## config.mk

```make
export PLATFORM = asap7
export DESIGN_NAME = keypad_emulator
export DESIGN_NICKNAME = d
export VERILOG_FILES = /design/src/rtl/keypad_pkg.sv /design/src/rtl/keypad_key_fifo.sv /design/src/rtl/keypad_emulator.sv
export SDC_FILE = /design/constraint.sdc
export NUM_CORES = 1
export LEC_CHECK = 0
export BUFFER_PORTS_ARGS = -buffer_cell BUFx3_ASAP7_75t_R
export CAP_MARGIN = 10
export CORE_MARGIN = 1
export CORE_UTILIZATION = 55
export CORNER = TC
export DETAILED_ROUTE_END_ITERATION = 6
export PLACE_DENSITY = 0.75
export SKIP_CTS_REPAIR_TIMING = 1
export SYNTH_ARGS = -nofsm -noshare
export SYNTH_HDL_FRONTEND = slang
export SYNTH_SLANG_ARGS = --single-unit
```

## constraint.sdc

```tcl
# times in ps, capacitances in fF
create_clock -name clk -period 830 [get_ports clk]
set_input_delay 83 -clock clk [delete_from_list [all_inputs] [get_ports clk]]
set_output_delay 83 -clock clk [all_outputs]
set_load 0.5 [all_outputs]
```

## src/rtl/keypad_pkg.sv

```systemverilog
// Shared definitions for the keypad emulator: FSM state type, bounce
// timing constants and the hex-key to (row, col) lookup.
package keypad_pkg;

  typedef enum logic [1:0] {
    ST_IDLE  = 2'd0,
    ST_PRESS = 2'd1,
    ST_GAP   = 2'd2
  } state_t;

  localparam int BOUNCE_LEN    = 64;
  localparam int BOUNCE_PERIOD = 8;

  typedef struct packed {
    logic [1:0] r;
    logic [1:0] c;
  } key_pos_t;

  // Physical position of a hex key on the 4x4 matrix
  function automatic key_pos_t key_to_pos(input logic [3:0] key);
    key_pos_t p;
    case (key)
      4'h1:    p = {2'd0, 2'd0};
      4'h2:    p = {2'd0, 2'd1};
      4'h3:    p = {2'd0, 2'd2};
      4'hA:    p = {2'd0, 2'd3};
      4'h4:    p = {2'd1, 2'd0};
      4'h5:    p = {2'd1, 2'd1};
      4'h6:    p = {2'd1, 2'd2};
      4'hB:    p = {2'd1, 2'd3};
      4'h7:    p = {2'd2, 2'd0};
      4'h8:    p = {2'd2, 2'd1};
      4'h9:    p = {2'd2, 2'd2};
      4'hC:    p = {2'd2, 2'd3};
      4'h0:    p = {2'd3, 2'd0};
      4'hF:    p = {2'd3, 2'd1};
      4'hE:    p = {2'd3, 2'd2};
      4'hD:    p = {2'd3, 2'd3};
      default: p = {2'd0, 2'd0};
    endcase
    return p;
  endfunction

  // Active-low row pattern with only row r pulled low
  function automatic logic [3:0] row_pattern(input logic [1:0] r);
    return ~(4'b0001 << r);
  endfunction

endpackage

```

## src/rtl/keypad_key_fifo.sv

```systemverilog
// DEPTH x 4 key queue. Pointers wrap naturally because DEPTH is a power
// of two. A push is accepted while full if the same cycle also pops.
module keypad_key_fifo #(
  parameter int DEPTH = 4
) (
  input  logic       clk,
  input  logic       rst,
  input  logic       key_valid,
  input  logic [3:0] key_code,
  output logic       key_ready,
  input  logic       pop,
  output logic       empty,
  output logic [3:0] head
);

  localparam int AW = $clog2(DEPTH);
  localparam logic [AW:0] FULL_COUNT = (AW+1)'(DEPTH);

  logic [3:0]    mem [DEPTH];
  logic [AW-1:0] wr_ptr;
  logic [AW-1:0] rd_ptr;
  logic [AW:0]   count;
  logic          push;
  logic          take;

  assign empty     = (count == '0);
  assign take      = pop && !empty;
  assign key_ready = (count != FULL_COUNT) || take;
  assign push      = key_valid && key_ready;
  assign head      = mem[rd_ptr];

  // Store accepted keys at the write pointer
  always_ff @(posedge clk) begin
    if (push) begin
      mem[wr_ptr] <= key_code;
    end
  end

  // Advance pointers and occupancy on push/pop
  always_ff @(posedge clk or posedge rst) begin
    if (rst) begin
      wr_ptr <= '0;
      rd_ptr <= '0;
      count  <= '0;
    end else begin
      if (push) begin
        wr_ptr <= wr_ptr + AW'(1);
      end
      if (take) begin
        rd_ptr <= rd_ptr + AW'(1);
      end
      case ({push, take})
        2'b10:   count <= count + (AW+1)'(1);
        2'b01:   count <= count - (AW+1)'(1);
        default: count <= count;
      endcase
    end
  end

endmodule

```

## src/rtl/keypad_emulator.sv

```systemverilog
// Keypad emulator: pops queued hex keys and presses them on a 4x4
// matrix by pulling the key's row low whenever the scanner strobes its
// column. Optional contact bounce is enabled by KEYPAD_EMU_BOUNCE_EN.
module keypad_emulator
  import keypad_pkg::*;
#(
  parameter int HOLD_CYCLES = 500_000,
  parameter int GAP_CYCLES  = 500_000,
  parameter int DEPTH       = 4
) (
  input  logic       clk,
  input  logic       rst,
  input  logic       key_valid,
  input  logic [3:0] key_code,
  output logic       key_ready,
  input  logic [3:0] col,
  output logic [3:0] row,
  output logic       pressing,
  output logic       busy
);

  localparam int CNT_MAX = (HOLD_CYCLES > GAP_CYCLES) ? HOLD_CYCLES : GAP_CYCLES;
  localparam int CW      = (CNT_MAX > 1) ? $clog2(CNT_MAX) : 1;

  state_t        state;
  logic [CW-1:0] cnt;
  logic [CW-1:0] cnt_inc;
  logic [3:0]    active_key;
  logic [3:0]    head;
  logic          empty;
  logic          pop;

  assign pop     = (state == ST_IDLE) && !empty;
  assign busy    = !empty || (state != ST_IDLE);
  assign cnt_inc = cnt + CW'(1);

  keypad_key_fifo #(.DEPTH(DEPTH)) u_fifo (
    .clk       (clk),
    .rst       (rst),
    .key_valid (key_valid),
    .key_code  (key_code),
    .key_ready (key_ready),
    .pop       (pop),
    .empty     (empty),
    .head      (head)
  );

  // Row drive for a key given the column strobes and contact condition
  function automatic logic [3:0] drive_row(input logic [3:0] key,
                                           input logic [3:0] col_in,
                                           input logic       closed);
    key_pos_t p;
    p = key_to_pos(key);
    if (closed && !col_in[p.c]) begin
      return row_pattern(p.r);
    end else begin
      return 4'b1111;
    end
  endfunction

`ifdef KEYPAD_EMU_BOUNCE_EN
  localparam int BP_BIT = $clog2(BOUNCE_PERIOD);

  // Press bounce: closed, open, closed ... then settled closed
  function automatic logic press_closed(input logic [CW-1:0] k);
    return (k >= CW'(BOUNCE_LEN)) || !k[BP_BIT];
  endfunction

  // Release bounce: open, closed, open ... then settled open
  function automatic logic gap_closed(input logic [CW-1:0] k);
    return (k < CW'(BOUNCE_LEN)) && k[BP_BIT];
  endfunction
`endif

  // Press sequencer and registered row / pressing outputs
  always_ff @(posedge clk or posedge rst) begin
    if (rst) begin
      state      <= ST_IDLE;
      cnt        <= '0;
      active_key <= 4'h0;
      row        <= 4'b1111;
      pressing   <= 1'b0;
    end else begin
      case (state)
        ST_IDLE: begin
          if (!empty) begin
            active_key <= head;
            cnt        <= '0;
            state      <= ST_PRESS;
            pressing   <= 1'b1;
            row        <= drive_row(head, col, 1'b1);
          end else begin
            row        <= 4'b1111;
            pressing   <= 1'b0;
          end
        end
        ST_PRESS: begin
          if (cnt == CW'(HOLD_CYCLES - 1)) begin
            cnt      <= '0;
            state    <= ST_GAP;
            pressing <= 1'b0;
            row      <= 4'b1111;
          end else begin
            cnt      <= cnt_inc;
            pressing <= 1'b1;
`ifdef KEYPAD_EMU_BOUNCE_EN
            row      <= drive_row(active_key, col, press_closed(cnt_inc));
`else
            row      <= drive_row(active_key, col, 1'b1);
`endif
          end
        end
        ST_GAP: begin
          pressing <= 1'b0;
          if (cnt == CW'(GAP_CYCLES - 1)) begin
            cnt   <= '0;
            state <= ST_IDLE;
            row   <= 4'b1111;
          end else begin
            cnt   <= cnt_inc;
`ifdef KEYPAD_EMU_BOUNCE_EN
            row   <= drive_row(active_key, col, gap_closed(cnt_inc));
`else
            row   <= 4'b1111;
`endif
          end
        end
        default: begin
          state    <= ST_IDLE;
          cnt      <= '0;
          row      <= 4'b1111;
          pressing <= 1'b0;
        end
      endcase
    end
  end

endmodule

```

==> impl_metrics.toml, run 1 <==
[sta]
fin_worst_hold_slack_ps = 36.93
clock_skew_ps = 6.977
fin_crit_sh = 0.4696
worst_slack_ps = 440.2
fin_setup_tns_ps = 0
worst_slew_pin_slew_ps = 133.1
hold_viol = 0
rsz0062_at_grt = "no"
drv_slew = 0
max_slew_margin = 0.5842
setup_viol = 0
finalWorstPathRequiredPeriod_ps = 389.8
max_freq_ghz = 2.566

[die]
coreArea_um2 = 76.98
fp-row-count = 32
die_area_um2 = 120.4
start_util = 0.5750
die_w_um = 10.97
io_pins = 18
fp.dieH_um = 10.97

[cts]
clk_pin_slew_worst_paths_ps = 51
cts_made_buffers = 5
cts_tree = "built"
htree_levels = 2
clk_latency_ps = 60
clockBufferDepth = 2
cts_root_buf = "BUFx2"
clock_sink_count = 53

[routing]
via_per_inst = 6.718
vias = 2929
wl_per_cell_um = 1.541
drc_errors = 0
ant_nets = 0
firstDrtPassIters = 4
wl_um = 672
drt_iter0_markers = 93

[place]
placed_cell_area_um2 = 48.26
dp.cells = 428
portBuffers = 17
place.gp.congestion = 0.5587
hpwlAfterDp_um = 503.4
dp_slack_ps = 449.2

[synth]
synth_top_cell_by_area = "DFFASRHQNx1"
yosysWarnings = 1
yosysTopAreaCellShare = 0.3169
syn_area_per_cell_um2 = 0.1366
seq_area_frac_synth = 0.4223
syn_area_um2 = 44.27
async_flop_share = 0.6981
ys_ff_latch = 53
synthCells = 324
synth-main-ff-cell = "DFFASRHQNx1"
synthTopCellsByCount = "DFFASRHQNx1, NAND2x1, INVx1"
ys_types = 30
synth.most_common_cell = "DFFASRHQNx1"
synthTopCellsByArea = "DFFASRHQNx1, DFFHQNx1, NAND2x1"

[power_and_ir_drop]
power.density_nw_per_um2 = 7882
pwr-share-seq = 0.365
power_leakage_nw = 34.26
p_comb_frac = 0.547
p_switching_uw = 155.4
clockPowerShare = 0.088
p_sw_frac = 0.4033
vdd_drop_max_uv = 1994
fin_total_pwr_uw = 385.3
power.internal_uw = 229.9

[worst_setup_path]
cp-startpoint = "state[0]$_DFFE_PP0P_"
worst_setup_path_end_kind = "flip-flop"
cp-start-kind = "flip-flop"
crit_required_ps = 876
rrSetupSlack_ps = 440
rr_endpoint = "cnt[18]$_DFFE_PP0P_"
timing_worst_setup_path_type = "flip-flop to flip-flop"
crit_chain = "AND5x1 -> OR5x1 -> OR3x1 -> OR3x1 -> OR3x1 -> XNOR2x1 -> AND2x2"
r2r_start = "state[0]$_DFFE_PP0P_"
cp.depth = 7
path_buf_inv = 0
crit_path_max_fanout = 11
crit_end = "cnt[18]$_DFFE_PP0P_"
cp_common_cell = "OR3x1"
cpPeakStageDelay_ps = 92
r2r_cells = 7
critPathArrivalTime_ps = 436
cp_top_family = "simple AND/OR/NAND/NOR gates"
cpMaxStageDelayCell = "DFFASRHQNx1"

[outcome]
status = "completed"

[grt]
grtUsageTotal = 0.07076
grt_pass1_wl_mm = 1.159
grt-ovfl-total = 0
grt_pass1_vias = 2660
grt_max_degree = 38

[finish]
layout.nets = 382
instances_no_fill = 436
num_antenna_cells = 0
fin_util = 0.6350
final_area_um2 = 48.89
area_delta_synth_final_pct = 10.44
drive_gt1_frac = 0.2823

[min_path]
hold_class = "input port to flip-flop"
worst_hold_path.num_cells = 2

[flow_run]
maxCapViolations = 0
## power groups by stage
stage / Sequential (mW) / Combinational (mW) / Clock [mW]
6_report: 0.141 / 0.211 / 0.0339
5_1_grt: 0.144 / 0.221 / 0.0360
4_1_cts: 0.141 / 0.210 / 0.0343
3_5_place_dp: 0.144 / 0.210 / 0
3_3_place_gp: 0.144 / 0.207 / 0
2_1_floorplan: 0.132 / 0.203 / 0
## layer usage
layer | global-route usage | vias up | wire length [um]
M7 | 0 | - | 0
M6 | 0 | 0 | 0
M5 | 0.01612 | 0 | 12
M4 | 0.01850 | 12 | 44
M3 | 0.1449 | 125 | 340
M2 | 0.1645 | 1634 | 275
M1 | - | 1158 | -
## layout by cell type (no fill, tap or decap), drive strengths merged
cell type  Yosys  routed
OA21          20      20
AOI211         2       2
OR4            4       4
NAND2         35      35
AND5           2       2
AO21          19      19
NOR2          14      14
AND3          25      25
NOR3           1       1
OR5            5       5
DFFASRHQN     37      37
BUF           14      24
AOI21          3       3
AO221          1       1
OA211          8       8
AO211          6       6
OAI21          8       8
TIEHI          1      37
XOR2           6       6
OR2           12      12
DFFHQN        16      16
INV           31      33
AO22           2       2
OR3           19      19
AND2          20      20
AO32           2       2
XNOR2          7       7
AND4           4       4
## cell families after synthesis
| family | share of synthesized area |
|---|---|
| AO/OA/AOI/OAI | 0.1877 |
| flip-flops | 0.4223 |
| other | 0.0009881 |
| buffers and inverters | 0.05402 |
| XOR/XNOR | 0.04743 |
| AND/OR/NAND/NOR | 0.2875 |
## area by class of cell
type	count	area (um^2)
Clock buffer	6	0.4374
Clock inverter	2	0.1895
Fill cell	444	28.10
Inverter	31	1.371
Multi-Input combinational cell	225	23.14
Sequential cell	53	18.69
Tap cell	64	1.866
Tie cell	37	1.618
Timing Repair Buffer	18	1.575
## worst min-delay path by stage
stage,start,to,slack [ps]
global placement,u_fifo.mem[3][3]$_DFFE_PP_,u_fifo.mem[3][3]$_DFFE_PP_,66
floorplan,u_fifo.mem[1][2]$_DFFE_PP_,u_fifo.mem[1][2]$_DFFE_PP_,63
global route,key_code[3],u_fifo.mem[2][3]$_DFFE_PP_,34
finish,key_code[2],u_fifo.mem[2][2]$_DFFE_PP_,37
detailed placement,u_fifo.mem[1][0]$_DFFE_PP_,u_fifo.mem[1][0]$_DFFE_PP_,66
CTS,key_code[2],u_fifo.mem[2][2]$_DFFE_PP_,37
## sequential cells by signal, summed over array words and instances, names as in the netlist, 2 cells and up
register	flops
u_fifo.mem	16
state	2
u_fifo.wr_ptr	2
cnt	19
active_key	4
row	4
u_fifo.rd_ptr	2
u_fifo.count	3
No activity file was read; power rests on OpenSTA's default activity.
==> run 2, diff against run 1 <==
--- a/config.mk
+++ b/config.mk
@@ -11,7 +11,7 @@
 export CORE_UTILIZATION = 55
 export CORNER = TC
 export DETAILED_ROUTE_END_ITERATION = 6
-export PLACE_DENSITY = 0.75
+export PLACE_DENSITY = 0.78
 export SKIP_CTS_REPAIR_TIMING = 1
 export SYNTH_ARGS = -nofsm -noshare
 export SYNTH_HDL_FRONTEND = slang
==> constraint.sdc (replaced) <==
# times in ps, capacitances in fF
create_clock -name clk -period 330 [get_ports clk]
set_input_delay 33 -clock clk [delete_from_list [all_inputs] [get_ports clk]]
set_output_delay 33 -clock clk [all_outputs]
set_load 0.5 [all_outputs]
==> run 2 against run 1 <==
- the run now ends with setup timing unresolved
- worst setup slack lost 450 ps
- die area is the same
- register-to-register slack lost 450 ps
- count of clock-buffer cells in the layout grew 1
- first-iteration DRC count shrank 4.3%
- sequential power grew 130%
- routed wire length grew 8.5%
- largest power group unchanged
==> impl_metrics.toml, run 2 (same netlist as run 1, synthesis figures left out) <==
[outcome]
status = "finished with violations"
violations = "setup timing"

[place]
portBuffers = 17
hpwlAfterDp_um = 571.9
dp.cells = 460
place.gp.congestion = 0.5429
dp_slack_ps = -1.041

[sta]
setup_viol = 2
worst_slew_pin_slew_ps = 145.4
max_slew_margin = 0.5455
worst_slack_ps = -7.226
fin_crit_sh = 1.022
hold_viol = 0
rsz0062_at_grt = "yes"
max_freq_ghz = 2.965
finalWorstPathRequiredPeriod_ps = 337.2
drv_slew = 0
clock_skew_ps = 6.685

[power_and_ir_drop]
vdd_drop_max_uv = 5102
power.density_nw_per_um2 = 21040
power_leakage_nw = 41.24
fin_total_pwr_mw = 1.121

[worst_setup_path]
crit_required_ps = 374
crit_chain = "OR5x1 -> OR5x1 -> OR3x1 -> OR3x1 -> OR3x1 -> XNOR2x1 -> AND2x2"
critPathArrivalTime_ps = 381
cp-start-kind = "flip-flop"
worst_setup_path_end_kind = "flip-flop"
cpMaxStageDelayCell = "DFFASRHQNx1"
crit_path_max_fanout = 4
timing_worst_setup_path_type = "flip-flop to flip-flop"
cpPeakStageDelay_ps = 69
cp_common_cell = "OR3x1"
path_buf_inv = 0
cp_top_family = "simple AND/OR/NAND/NOR gates"

[finish]
fin_util = 0.6924
largest_register_ffs = 19
top_register = "cnt"
final_common_cell = "BUFx3"
instances_no_fill = 476
num_antenna_cells = 0
drive_gt1_frac = 0.3568
area_delta_synth_final_pct = 20.42
final_cell_mix = "BUFx3, DFFASRHQNx1, TIEHIx1"
reg_top3 = "cnt: 19 flops, u_fifo.mem: 16 flops"
layout.nets = 422

[routing]
wl_per_cell_um = 1.532
drt_iter0_markers = 89
wl_um = 729
highest_layer = "M5"
via_per_inst = 6.424
vias = 3058
ant_nets = 0
drc_errors = 0
wl_m3_um = 382
wl_m4_um = 53
wl_m2_um = 279
firstDrtPassIters = 3

[cts]
cts_made_buffers = 5
clk_pin_slew_worst_paths_ps = 50
clk_latency_ps = 59
htree_levels = 2
cts_tree = "built"
clockBufferDepth = 2
clock_sink_count = 53
cts_root_buf = "BUFx2"

[grt]
grt-ovfl-total = 0
grt_pass1_vias = 2846
grtUsageTotal = 0.07702
grt_max_degree = 22
grt_pass1_wl_mm = 1.248

[die]
fp-row-count = 32
fp.dieH_um = 10.97
io_pins = 18
start_util = 0.5750
coreArea_um2 = 76.98
die_w_um = 10.97
die_area_um2 = 120.4

[flow_run]
maxCapViolations = 0

[min_path]
hold_class = "input port to flip-flop"
run 2: changes by cell type in the layout (fill, tap and decap cells not counted), sizes merged:
cell and delta:
BUF +41, INV -1
run 2: layout make-up:
class | instances | area [um^2]
Inverter | 31 | 1.400
Sequential cell | 53 | 18.69
Tap cell | 64 | 1.866
Multi-Input combinational cell | 225 | 23.39
Tie cell | 37 | 1.618
Timing Repair Buffer | 58 | 5.059
Fill cell | 387 | 23.68
Clock inverter | 1 | 0.04374
Clock buffer | 7 | 1.239
run 2: path summary, 6_finish.rpt:
kind	to	slack [ps]	cells after the start	startpoint
min in group asynchronous	cnt[18]$_DFFE_PP0P_	15	3	rst
hold / removal	u_fifo.mem[0][0]$_DFFE_PP_	5	3	key_code[0]
max in group asynchronous	u_fifo.wr_ptr[1]$_DFFE_PP0P_	212	4	rst
setup / recovery	cnt[18]$_DFFE_PP0P_	-7	7	cnt[0]$_DFFE_PP0P_
hold reg to reg	u_fifo.mem[3][3]$_DFFE_PP_	66	2	u_fifo.mem[3][3]$_DFFE_PP_
setup reg to reg	cnt[18]$_DFFE_PP0P_	-7	7	cnt[0]$_DFFE_PP0P_
run 2: per-layer routing:
layer	track usage	vias up
M4	0.01751	14
M1	-	1238
M6	0	0
M7	0	-
M2	0.1814	1677
M5	0.01715	0
M3	0.1580	129
run 2: where the power goes:
part           switching, mW  leakage, nW  internal, mW
combinational          0.306         29.6         0.356
clock                 0.0612         1.80        0.0761
sequential            0.0483         9.86         0.273
run 2: per-stage QoR:
step	area (um^2)	hold WS [ps]	setup TNS, ps
6_report	53.30	5.202	-9.171
5_1_grt	53.30	2.256	-29.32
4_1_cts	52.49	-12.58	-14.91
3_5_place_dp	51.21	60.34	-1.041
3_3_place_gp	51.21	60.15	0
2_1_floorplan	45.93	41.20	-54.19
run 2: worst register-to-register path: stages, from the launching register on:
cell and delay [ps]:
DFFASRHQNx1 69, OR5x1 54, OR5x1 53, OR3x1 33, OR3x1 39, OR3x1 40
XNOR2x1 14, AND2x2 21
==> run 3, diff against run 2 <==
--- a/config.mk
+++ b/config.mk
@@ -5,13 +5,14 @@
 export SDC_FILE = /design/constraint.sdc
 export NUM_CORES = 1
 export LEC_CHECK = 0
-export BUFFER_PORTS_ARGS = -buffer_cell BUFx3_ASAP7_75t_R
 export CAP_MARGIN = 10
 export CORE_MARGIN = 1
 export CORE_UTILIZATION = 55
 export CORNER = TC
+export CTS_CLUSTER_DIAMETER = 20
 export DETAILED_ROUTE_END_ITERATION = 6
-export PLACE_DENSITY = 0.78
+export DONT_BUFFER_PORTS = 1
+export PLACE_DENSITY = 0.76
 export SKIP_CTS_REPAIR_TIMING = 1
 export SYNTH_ARGS = -nofsm -noshare
 export SYNTH_HDL_FRONTEND = slang
==> run 3 against run 2 <==
- the run still ends with setup timing unresolved
- via count shrank 1.1%
- utilization shrank 1.9 points
- final area shrank 2.8%
- global-route usage shrank 0.30 points
- fmax shrank 0.16%
- critical endpoint unchanged
==> impl_metrics.toml, run 3 (same netlist as run 1, synthesis figures left out) <==
[sta]
max_slew_margin = 0.7051
max_freq_ghz = 2.961
fin_setup_tns_ps = -10.23
finalWorstPathRequiredPeriod_ps = 337.8
clock_skew_ps = 6.979
fin_worst_hold_slack_ps = 8.275
fin_crit_sh = 1.024
drv_slew = 0
hold_viol = 0
setup_viol = 2
rsz0062_at_grt = "yes"
worst_slew_pin_slew_ps = 94.36
worst_slack_ps = -7.780

[cts]
cts_tree = "built"
clock_sink_count = 53
clk_pin_slew_worst_paths_ps = 47
htree_levels = 2
clk_latency_ps = 60
cts_made_buffers = 5
clockBufferDepth = 2
cts_root_buf = "BUFx2"

[routing]
vias = 3025
drc_errors = 0
wl_per_cell_um = 1.548
wl_um = 729
firstDrtPassIters = 3
drt_iter0_markers = 76
ant_nets = 0
via_per_inst = 6.423

[finish]
instances_no_fill = 471
final_area_um2 = 51.82
drive_gt1_frac = 0.3489
top_register = "cnt"
reg_top3 = "cnt: 19 flops, u_fifo.mem: 16 flops"
num_antenna_cells = 0
fin_util = 0.6731
multi_input_area_um2 = 23.20
layout.nets = 417
final_cell_mix = "DFFASRHQNx1, TIEHIx1, BUFx3"
layout.area.seq_um2 = 18.69
fillCellCount = 421
largest_register_ffs = 19
area_delta_synth_final_pct = 17.06

[power_and_ir_drop]
p_switching_uw = 408.6
power_leakage_nw = 38.56
p_comb_frac = 0.617
fin_total_pwr_mw = 1.048
p_sw_frac = 0.3898
power.density_nw_per_um2 = 20230
vdd_drop_max_uv = 4940
clockPowerShare = 0.078
power.internal_uw = 639.6
pwr-share-seq = 0.305

[die]
start_util = 0.5750
die_w_um = 10.97
coreArea_um2 = 76.98
fp-row-count = 32
io_pins = 18
die_area_um2 = 120.4
fp.dieH_um = 10.97

[grt]
grt_pass1_wl_mm = 1.195
grtUsageTotal = 0.07402
grt_max_degree = 31
grt-ovfl-total = 0
grt_pass1_vias = 2714

[worst_setup_path]
rr_endpoint = "cnt[18]$_DFFE_PP0P_"
path_buf_inv = 0
r2r_start = "cnt[0]$_DFFE_PP0P_"
cp_common_cell = "OR3x1"
worst_setup_path_end_kind = "flip-flop"
r2r_cells = 7
crit_required_ps = 375
cpPeakStageDelay_ps = 71
cp_top_family = "simple AND/OR/NAND/NOR gates"
cpMaxStageDelayCell = "DFFASRHQNx1"
rrSetupSlack_ps = -8
cp-start-kind = "flip-flop"
crit_chain = "OR5x1 -> OR5x1 -> OR3x1 -> OR3x1 -> OR3x1 -> XNOR2x1 -> AND2x2"
timing_worst_setup_path_type = "flip-flop to flip-flop"
critPathArrivalTime_ps = 383
crit_path_max_fanout = 4

[outcome]
status = "finished with violations"
violations = "setup timing"

[place]
dp_slack_ps = 0.6629
dp.cells = 444
placed_cell_area_um2 = 49.81
place.gp.congestion = 0.5865
portBuffers = 0
hpwlAfterDp_um = 569.3

[flow_run]
maxCapViolations = 0

[min_path]
hold_class = "input port to asynchronous set/reset pin"
## run 3: cell types whose count changed in the layout (fill, tap and decap cells not counted), sizes merged
cell | before | now
BUF | 65 | 59
INV | 32 | 33
## run 3: final cells by class
class	count	area share
Timing Repair Buffer	53	0.08610
Inverter	31	0.02701
Clock buffer	6	0.008441
Tie cell	37	0.03123
Clock inverter	2	0.002814
Multi-Input combinational cell	225	0.4477
Tap cell	64	0.03602
Sequential cell	53	0.3607
## run 3: worst reg2reg max path, stage delays in order, from the launching register on
cell and delay, ps:
DFFASRHQNx1 71, OR5x1 54, OR5x1 53, OR3x1 33, OR3x1 40, OR3x1 39, XNOR2x1 14, AND2x2 21
## run 3: layer usage
layer / GRT usage / routed length (um) / up-vias
M5: 0.01578 / 14 / 0
M6: 0 / 0 / 0
M3: 0.1540 / 375 / 122
M4: 0.01883 / 55 / 12
M1: - / - / 1228
M2: 0.1704 / 284 / 1663
M7: 0 / 0 / -
## run 3: power groups by stage
stage          combinational (mW)  clock [mW]  sequential [mW]
2_1_floorplan               0.515           0            0.333
3_3_place_gp                0.620           0            0.327
3_5_place_dp                0.631           0            0.327
4_1_cts                     0.632      0.0815            0.320
5_1_grt                     0.678      0.0853            0.324
6_report                    0.647      0.0813            0.320
## run 3: worst max-delay path by stage
stage / from / slack, ps / to / depth (start not counted)
2_1_floorplan: cnt[2]$_DFFE_PP0P_ / -30 / cnt[18]$_DFFE_PP0P_ / 7
3_3_place_gp: cnt[4]$_DFFE_PP0P_ / 5 / cnt[18]$_DFFE_PP0P_ / 7
3_5_place_dp: cnt[4]$_DFFE_PP0P_ / 0.7 / cnt[18]$_DFFE_PP0P_ / 7
4_1_cts: cnt[4]$_DFFE_PP0P_ / -8 / cnt[18]$_DFFE_PP0P_ / 7
5_1_grt: cnt[0]$_DFFE_PP0P_ / -15 / cnt[18]$_DFFE_PP0P_ / 7
6_report: cnt[0]$_DFFE_PP0P_ / -8 / cnt[18]$_DFFE_PP0P_ / 7
